`config.mk`:
```
export PLATFORM = ihp-sg13g2
export DESIGN_NAME = modexp_ctrl
export DESIGN_NICKNAME = d
export VERILOG_FILES = /design/src/rtl/rsa_pkg.sv /design/src/rtl/mul_unit.sv /design/src/rtl/modexp_ctrl.sv
export SDC_FILE = /design/constraint.sdc
export NUM_CORES = 2
export LEC_CHECK = 0
export BUFFER_PORTS_ARGS = -buffer_cell sg13g2_buf_4
export CAP_MARGIN = 5
export CORE_AREA = 22 22 596 456
export CTS_BUF_LIST = sg13g2_buf_8
export DETAILED_ROUTE_END_ITERATION = 8
export DIE_AREA = 0 0 618 478
export GPL_TIMING_DRIVEN = 0
export PLACE_DENSITY = 0.66
export SLEW_MARGIN = 25
export SYNTH_ARGS = -nofsm -noshare
export SYNTH_HDL_FRONTEND = slang
export SYNTH_SLANG_ARGS = --single-unit
```
`constraint.sdc`:
```
create_clock -name clk -period 5.18 [get_ports clk]
set_input_delay 1.036 -clock clk [delete_from_list [all_inputs] [get_ports clk]]
set_output_delay 1.036 -clock clk [all_outputs]
set_load 0.02 [all_outputs]
```
`src/rtl/rsa_pkg.sv`:
```
// Shared widths, controller state encoding and a small state helper for the
// modular-exponentiation datapath.
package rsa_pkg;

  localparam int WIDTH  = 32;
  localparam int PWIDTH = 2 * WIDTH;

  localparam logic [3:0] S_IDLE     = 4'd0;
  localparam logic [3:0] S_RED_REQ  = 4'd1;
  localparam logic [3:0] S_RED_WAIT = 4'd2;
  localparam logic [3:0] S_STEP     = 4'd3;
  localparam logic [3:0] S_MUL_REQ  = 4'd4;
  localparam logic [3:0] S_MUL_WAIT = 4'd5;
  localparam logic [3:0] S_SQR_REQ  = 4'd6;
  localparam logic [3:0] S_SQR_WAIT = 4'd7;
  localparam logic [3:0] S_FIN      = 4'd8;

  // True for the states that issue a reduction request to the responder.
  function automatic logic is_req(input logic [3:0] s);
    return (s == S_RED_REQ) || (s == S_MUL_REQ) || (s == S_SQR_REQ);
  endfunction

endpackage

```
`src/rtl/mul_unit.sv`:
```
// Full-width unsigned WIDTH x WIDTH -> 2*WIDTH combinational multiplier.
module mul_unit
  import rsa_pkg::*;
#(
  parameter int WIDTH = rsa_pkg::WIDTH
) (
  input  logic [WIDTH-1:0]   a,
  input  logic [WIDTH-1:0]   b,
  output logic [2*WIDTH-1:0] p
);

  // Both operands widened first so the product is never truncated.
  assign p = {{WIDTH{1'b0}}, a} * {{WIDTH{1'b0}}, b};

endmodule

```
`src/rtl/modexp_ctrl.sv`:
```
// Right-to-left square-and-multiply controller. Every product is reduced by
// an external modulo responder through the ld/done handshake.
module modexp_ctrl
  import rsa_pkg::*;
#(
  parameter int WIDTH = rsa_pkg::WIDTH
) (
  input  logic               clk,
  input  logic               rst,
  input  logic               start,
  input  logic [WIDTH-1:0]   base,
  input  logic [WIDTH-1:0]   exponent,
  input  logic [WIDTH-1:0]   modulus,
  output logic [WIDTH-1:0]   result,
  output logic               busy,
  output logic               done,
  output logic               err,
  output logic               mod_ld,
  output logic [2*WIDTH-1:0] mod_a,
  output logic [2*WIDTH-1:0] mod_b,
  input  logic [2*WIDTH-1:0] mod_o,
  input  logic               mod_done
);

  localparam logic [WIDTH-1:0] ONE = WIDTH'(1);

  logic [3:0]         state, state_n;
  logic [WIDTH-1:0]   r, r_n;
  logic [WIDTH-1:0]   b, b_n;
  logic [WIDTH-1:0]   e, e_n;
  logic [WIDTH-1:0]   mul_x;
  logic [2*WIDTH-1:0] prod;
  logic               accept;
  logic               e_more;
  logic               unused_hi;

  // Remainders are always below the modulus, so the upper half is zero.
  assign unused_hi = ^mod_o[2*WIDTH-1:WIDTH];

  assign accept = (state == S_IDLE) && start;
  assign e_more = (e[WIDTH-1:1] != '0);

  // Multiply needs r*b; square (the only other product) needs b*b.
  assign mul_x = (state_n == S_MUL_REQ) ? r : b;

  mul_unit #(.WIDTH(WIDTH)) u_mul (
    .a (mul_x),
    .b (b),
    .p (prod)
  );

  // Next-state and next-datapath values.
  always_comb begin
    state_n = state;
    r_n     = r;
    b_n     = b;
    e_n     = e;
    case (state)
      S_IDLE: begin
        if (start) begin
          b_n = base;
          e_n = exponent;
          // m<=1 forces a zero result, so the accumulator starts at 0 there.
          r_n     = (modulus > ONE) ? ONE : '0;
          state_n = (modulus > ONE) ? S_RED_REQ : S_FIN;
        end
      end
      S_RED_REQ:  state_n = S_RED_WAIT;
      S_RED_WAIT: begin
        if (mod_done) begin
          b_n     = mod_o[WIDTH-1:0];
          state_n = (e == '0) ? S_FIN : S_STEP;
        end
      end
      S_STEP: begin
        if (e[0])        state_n = S_MUL_REQ;
        else if (e_more) state_n = S_SQR_REQ;
        else             state_n = S_FIN;
      end
      S_MUL_REQ:  state_n = S_MUL_WAIT;
      S_MUL_WAIT: begin
        if (mod_done) begin
          r_n     = mod_o[WIDTH-1:0];
          state_n = e_more ? S_SQR_REQ : S_FIN;
        end
      end
      S_SQR_REQ:  state_n = S_SQR_WAIT;
      S_SQR_WAIT: begin
        if (mod_done) begin
          b_n     = mod_o[WIDTH-1:0];
          e_n     = e >> 1;
          state_n = S_STEP;
        end
      end
      S_FIN:   state_n = S_IDLE;
      default: state_n = S_IDLE;
    endcase
  end

  // Working registers; they are always reloaded on an accepted start.
  always_ff @(posedge clk) begin
    r <= r_n;
    b <= b_n;
    e <= e_n;
  end

  // Control state and all registered outputs.
  always_ff @(posedge clk or posedge rst) begin
    if (rst) begin
      state  <= S_IDLE;
      busy   <= 1'b0;
      done   <= 1'b0;
      err    <= 1'b0;
      result <= '0;
      mod_ld <= 1'b0;
      mod_a  <= '0;
      mod_b  <= '0;
    end else begin
      state  <= state_n;
      busy   <= (state_n != S_IDLE);
      done   <= (state_n == S_FIN);
      mod_ld <= is_req(state_n);
      if (is_req(state_n)) begin
        mod_a <= (state_n == S_RED_REQ) ? {{WIDTH{1'b0}}, base} : prod;
      end
      if (accept) begin
        mod_b <= {{WIDTH{1'b0}}, modulus};
        err   <= (modulus == '0);
      end
      if (state_n == S_FIN) begin
        result <= r_n;
      end
    end
  end

endmodule
```
# --- After elaboration in Yosys (flattened, before gate mapping) ---
# Cells that the tools add are included.
totals:
  ff_bits: 232
  latchBits: 0
  ramBits: 0
  romBits: 0
  out_inout_bits: 164
  word_cells: 61
  mem_count: 0
op_classes:
  addsub: 0
  n_mul: 1
  n_div: 0
  n_lt_le_gt_ge: 1
  eq_ne: 14
  shift: 0
  mux: 21
  bitwise: 0
  reduce_logical: 13
ops:
  columns: ["op", "count"]
  rows:
  - ["32-bit 2-to-1 mux", 7]
  - ["32-bit one-hot mux with 2 select lines", 3]
  - ["32-bit logical NOT", 2]
  - ["32-bit by 32-bit multiplier with 64-bit output", 1]
  - ["64-bit 2-to-1 mux", 1]
  - ["32-bit by 1-bit > comparator with 1-bit output (second input constant)", 1]
  - ["4-bit 2-to-1 mux", 8]
  - ["4-bit one-hot mux with 8 select lines", 1]
  - ["31-bit nonzero test", 1]
  - ["4-bit by 3-bit equality test with 1-bit output (second input constant)", 6]
  - ["4-bit by 1-bit equality test with 1-bit output (second input constant)", 2]
  - ["4-bit by 2-bit equality test with 1-bit output (second input constant)", 2]
  - ["3-bit AND reduction", 2]
  - ["4-bit equality test (second input constant)", 1]
  - ["4-bit logical NOT", 1]
  - ["2-bit inequality test (second input constant)", 2]
  - ["2-bit nonzero test", 2]
  - ["4-bit nonzero test", 1]
  - ["1-bit logical OR", 2]
  - ["2-bit by 1-bit inequality test with 1-bit output (second input constant)", 1]
  - ["2-bit OR reduction", 1]
  - ["1-bit logical AND", 1]
  - ["1-bit 2-to-1 mux", 1]

# --- Logic depth before layout (Yosys ltp) ---
depth:
  depth_word: 8
  depth_mapped: 50

# --- By module ---
# A second synthesis with hierarchy kept.
unflattened:
  hier_cells: 9211
  area_unflattened_um2: 108046.6
modules_own_cells:
  columns: ["module", "instances", "cells_each", "area_per_inst_um2", "seq_area_each_um2"]
  rows:
  - ["mul_unit", 1, 8234, 87458.2, 0.0]
  - ["modexp_ctrl", 1, 977, 20588.4, 11316.4]

# --- Worst setup path after synthesis ---
# Ideal clock, no wire load.
synth_path:
  kind: "input to register"
  start: "in modulus[9]"
  end: "reg mod_a[60]"
  setup_ps: 123
  arrival_time_ps: 5433
  slack_ps: -376
  path_stages: 41
  cell_sequence: "nor4_1 nand4_1 or2_1 a221oi_1 buf_1 nor3_1 or4_1 buf_1 xor2_1 o21ai_1 buf_1 and4_1 buf_1 nor2_1 nor3_2 xnor2_1 xnor2_1 a22oi_1 (+5 left out) a21o_1 a221oi_1 o21ai_1 a21oi_1 a221oi_1 nand2b_1 buf_4 a21oi_2 o21ai_1 buf_2 a21oi_1 o21ai_1 a21o_1 buf_4 a21oi_2 nand2b_2 a221oi_1 nand2b_1"
synth_via:
  elab_chain_len: 8
  word_cells_on_any_way: 12
  cone_classes: "mul: 1; order compare: 1; eq/ne: 3; mux: 5; reduce/logical: 2"
synth_rtl:
  columns: ["element", "line_no", "rtl"]
  rows:
  - ["from (decl)", "modexp_ctrl.sv:13", "input logic [WIDTH-1:0] modulus,"]
  - ["32-bit by 1-bit > comparator with 1-bit output *", "modexp_ctrl.sv:65", "state_n = (modulus > ONE) ? S_RED_REQ : S_FIN;"]
  - ["4-bit 2-to-1 mux *", "modexp_ctrl.sv:65", null]
  - ["4-bit 2-to-1 mux *", "modexp_ctrl.sv:60", "if (start) begin"]
  - ["4-bit one-hot mux with 8 select lines *", "modexp_ctrl.sv:58", "case (state)"]
  - ["4-bit by 3-bit equality test with 1-bit output", "rsa_pkg.sv:20, modexp_ctrl.sv:44", null]
  - ["32-bit 2-to-1 mux", "modexp_ctrl.sv:44", "assign mul_x = (state_n == S_MUL_REQ) ? r : b;"]
  - ["32-bit by 32-bit multiplier with 64-bit output", "mul_unit.sv:13", "assign p = {{WIDTH{1'b0}}, a} * {{WIDTH{1'b0}}, b};"]
  - ["64-bit 2-to-1 mux", "modexp_ctrl.sv:124", "mod_a <= (state_n == S_RED_REQ) ? {{WIDTH{1'b0}}, base} : prod;"]
  - ["to (signal assigned)", "modexp_ctrl.sv:124", null]
  - ["to (decl)", "modexp_ctrl.sv:19", "output logic [2*WIDTH-1:0] mod_a,"]
# Every way passes the cells marked *; elsewhere a longest branch is shown, timed or not.
# A chain may end at the register's enable or synchronous reset.

# --- Worst setup path after layout ---
layout_path:
  start: "reg r[8]"
  end: "reg mod_a[61]"
layout_via:
  elab_chain_len: 3
layout_rtl:
  columns: ["element", "line_no", "rtl"]
  rows:
  - ["from (decl)", "modexp_ctrl.sv:28", "logic [WIDTH-1:0] r, r_n;"]
  - ["from (signal assigned)", "modexp_ctrl.sv:102", "r <= r_n;"]
  - ["32-bit 2-to-1 mux", "modexp_ctrl.sv:44", null]
  - ["32-bit by 32-bit multiplier with 64-bit output", "mul_unit.sv:13", null]
  - ["64-bit 2-to-1 mux", "modexp_ctrl.sv:124", null]
# No other way between the ends.

==> flow_summary.yaml <==
run_status:
  status: "complete, but fails checks"
  violations: "DRC, setup timing"
sta:
  drv_fanout: 0
  timing_hold_violations_final: 0
  slew_headroom: 0.652
  hold_ws_ns: 0.289
  clock.fmax_mhz: 130
  rsz0062_at_grt: "yes"
  skew_ns: 0.0465
  tightest_slew_ns: 0.872
  period_needed_ns: 7.70
  setup_viol: 50
  fin_setup_tns_ns: -84.94
  layout_setup_ws_ns: -2.52
  post-route-period-util: 1.49
  finalMaxSlewViolations: 0
yosys:
  synth_mux_area_frac: 0.0426
  synth_ff_type: "dfrbpq_1"
  yosys_warnings: 1
  syn_inst: 10900
  synth_compound_area_frac: 0.221
  syn-cell-area_um2: 123000
  ys_seq_area_frac: 0.0920
  yosys.area_share.simple: 0.305
  synth_xor_area_frac: 0.200
  synth_cell_type_count: 41
  synth_comb_area_leader: "simple AND/OR/NAND/NOR gates"
  ys_ff_latch: 231
  syn_avg_cell_area_um2: 11.2
worst_setup_path:
  path_buf_inv: 17
  cp_common_cell: "buf_2"
  critPathCaptureType: "register"
  crit_family: "buffers and inverters"
  worstSetupPathType: "reg -> reg"
  critPathMaxStageDelay_ns: 0.69
  required_ns: 5.44
  cp_data_arrival_time_ns: 7.96
  crit_fanout: 8
  crit_path_start_kind: "register"
  crit_slowest_cell: "nor3_1"
finish:
  drive_gt1_frac: 0.131
  fillers: 14600
  syn2layout_area_growth_pct: 14.2
  seq_area_um2: 11300
  finalNonFillerCells: 12300
  fin_nets: 12500
  multiInputGateArea_um2: 95200
  num_antenna_cells: 0
placed_design:
  dp_hpwl_mm: 483
  dp_slack_ns: -5.83
  place.gp.congestion: 0.916
  placed_cells: 12000
  io_buffers: 262
clock_network:
  cts_root_buf: "buf_8"
  cts_tree: "done"
  htree_num_levels: 3
  cts-buffers-inserted: 40
  cts_buffer_depth: 3
  cts_num_sinks: 231
  path_clk_slew_ns: 0.03
  clk_latency_ns: 0.40
route:
  ant_nets: 0
  drc_errors: 205
  dr_wl_metal3_mm: 225
  vias: 92900
  avgRoutedWirePerCell_um: 46.6
  drtIter0Drc: 13300
  routed_wl_mm: 574
  viasPerCell: 7.55
  routedLengthmetal2_mm: 177
  wl_metal4_mm: 95.5
  dr.pass1.iters: 9
global_route:
  grt_max_degree: 9
  grt-ovfl-total: 0
  grt_pass1_vias: 83600
  grt_util_all_layers: 0.238
  grt_antenna_before_repair: 4
  grt_pass1_wl_mm: 754
worst_hold_path:
  min_path_type: "reg -> reg"
job:
  cap_viol_max_count: 0
floorplanning:
  fp.dieW_um: 618
  die-area_um2: 295000
  rows: 114
  io_pins: 328
  fp.dieH_um: 478
  start_util: 0.498
  core_area_um2: 247000
  nWellTaps: 0
[synth_stat cells, types with 13 or more instances]
master,n,share of area
nor2b_1,130,0.0096
buf_1,839,0.049
nor2_1,804,0.047
a21oi_2,31,0.0037
buf_16,28,0.010
a21o_1,329,0.034
and3_1,73,0.0075
dfrbpq_1,231,0.092
nand3_1,293,0.022
a221oi_1,227,0.027
buf_8,108,0.021
xnor2_1,1256,0.15
and4_1,47,0.0055
nand3b_1,39,0.0040
or2_1,180,0.013
and2_1,353,0.026
inv_1,185,0.0082
nor4_2,13,0.0023
nand4_1,200,0.018
buf_2,385,0.028
o21ai_1,967,0.071
a21oi_1,708,0.052
nor4_1,125,0.011
nand2_1,1563,0.092
buf_4,188,0.022
or3_1,113,0.012
nand2b_1,184,0.014
nor3_1,145,0.011
xor2_1,438,0.052
mux2_1,289,0.043
a22oi_1,374,0.033
or4_1,54,0.0064
nor3_2,16,0.0021
[tightest hold or removal path, stage by stage (launching register included)]
cell and delay, ns:
dfrbpq_1 0.18, nand3_1 0.04, o21ai_1 0.04
[stage by stage]
stage                     area, um2  utilization
final                        141000        0.569
after floorplan              124000            -
after detailed placement     132000        0.536
after global placement       128000        0.517
after CTS                    136000        0.548
after global routing         141000        0.569
[logic make-up (layout without fill, tap and decap cells)]
group                     after synthesis  in the layout
AOI/OAI and AO/OA                    2636           2636
xor gates and xnor gates             1694           1694
buffers and inverters                1734           2978
DFF                                   231            231
muxes                                 289            289
other                                   2            128
and+or+nand+nor                      4359           4359
[cell usage in the layout (no fill, tap or decap), types with 184 or more instances in the layout]
cell	n
nand2b_1	184
buf_2	553
o21ai_1	967
a221oi_1	227
buf_1	1383
nand4_1	200
nand3_1	293
a21oi_1	674
inv_1	187
a22oi_1	374
buf_4	535
xnor2_1	1256
xor2_1	438
and2_1	349
buf_8	233
nor2_1	785
nand2_1	1539
a21o_1	327
mux2_1	285
dfrbpq_1	227
[layer usage]
| metal | vias to the layer above | part of all wire | global-route usage |
|---|---|---|---|
| Metal4 | 4332 | 0.17 | 0.0950 |
| Metal3 | 8934 | 0.39 | 0.372 |
| Metal1 | 39500 | - | - |
| Metal5 | - | 0.13 | 0.0884 |
| Metal2 | 40200 | 0.31 | 0.397 |
[state kept, by name, indices dropped and copies added, names as in the netlist]
register,count
result,32
b,32
mod_ld,1
busy,1
state,3
err,1
done,1
e,32
r,32
mod_b,32
mod_a,64
[timing repair]
item                                    4_1_cts  5_1_grt
resized for setup                           360      439
pin swaps                                    56      208
endpoints found under the setup margin       65       55
hold buffers                                  0        0
setup buffers                                74      311
[worst paths after layout]
| kind | endpoint | slack [ns] | cells after the start | from |
|---|---|---|---|---|
| worst max-delay path | mod_a[61] | -2.52 | 50 | r[8] |
| worst min-delay path | mod_a[36] | 0.29 | 2 | mod_a[36] |
| worst max register to register | mod_a[61] | -2.52 | 50 | r[8] |
| worst min register to register | mod_a[36] | 0.29 | 2 | mod_a[36] |
| max in group asynchronous | mod_b[12] | 2.87 | 6 | rst |
| min in group asynchronous | mod_a[51] | 1.40 | 3 | rst |
[cell type report]
type,count,share of cell area
plain buffers,1530,0.118
multi-input cells,8978,0.678
tie cells,128,0.00661
inverters,186,0.00724
clock inverters,7,0.000387
clock buffers,42,0.00705
flip-flops and latches,231,0.0806
repair buffers,1213,0.102
Power is left out: the tool's default activity adds up to more than one toggle a clock period on the data nets, which glitch-free logic cannot reach.
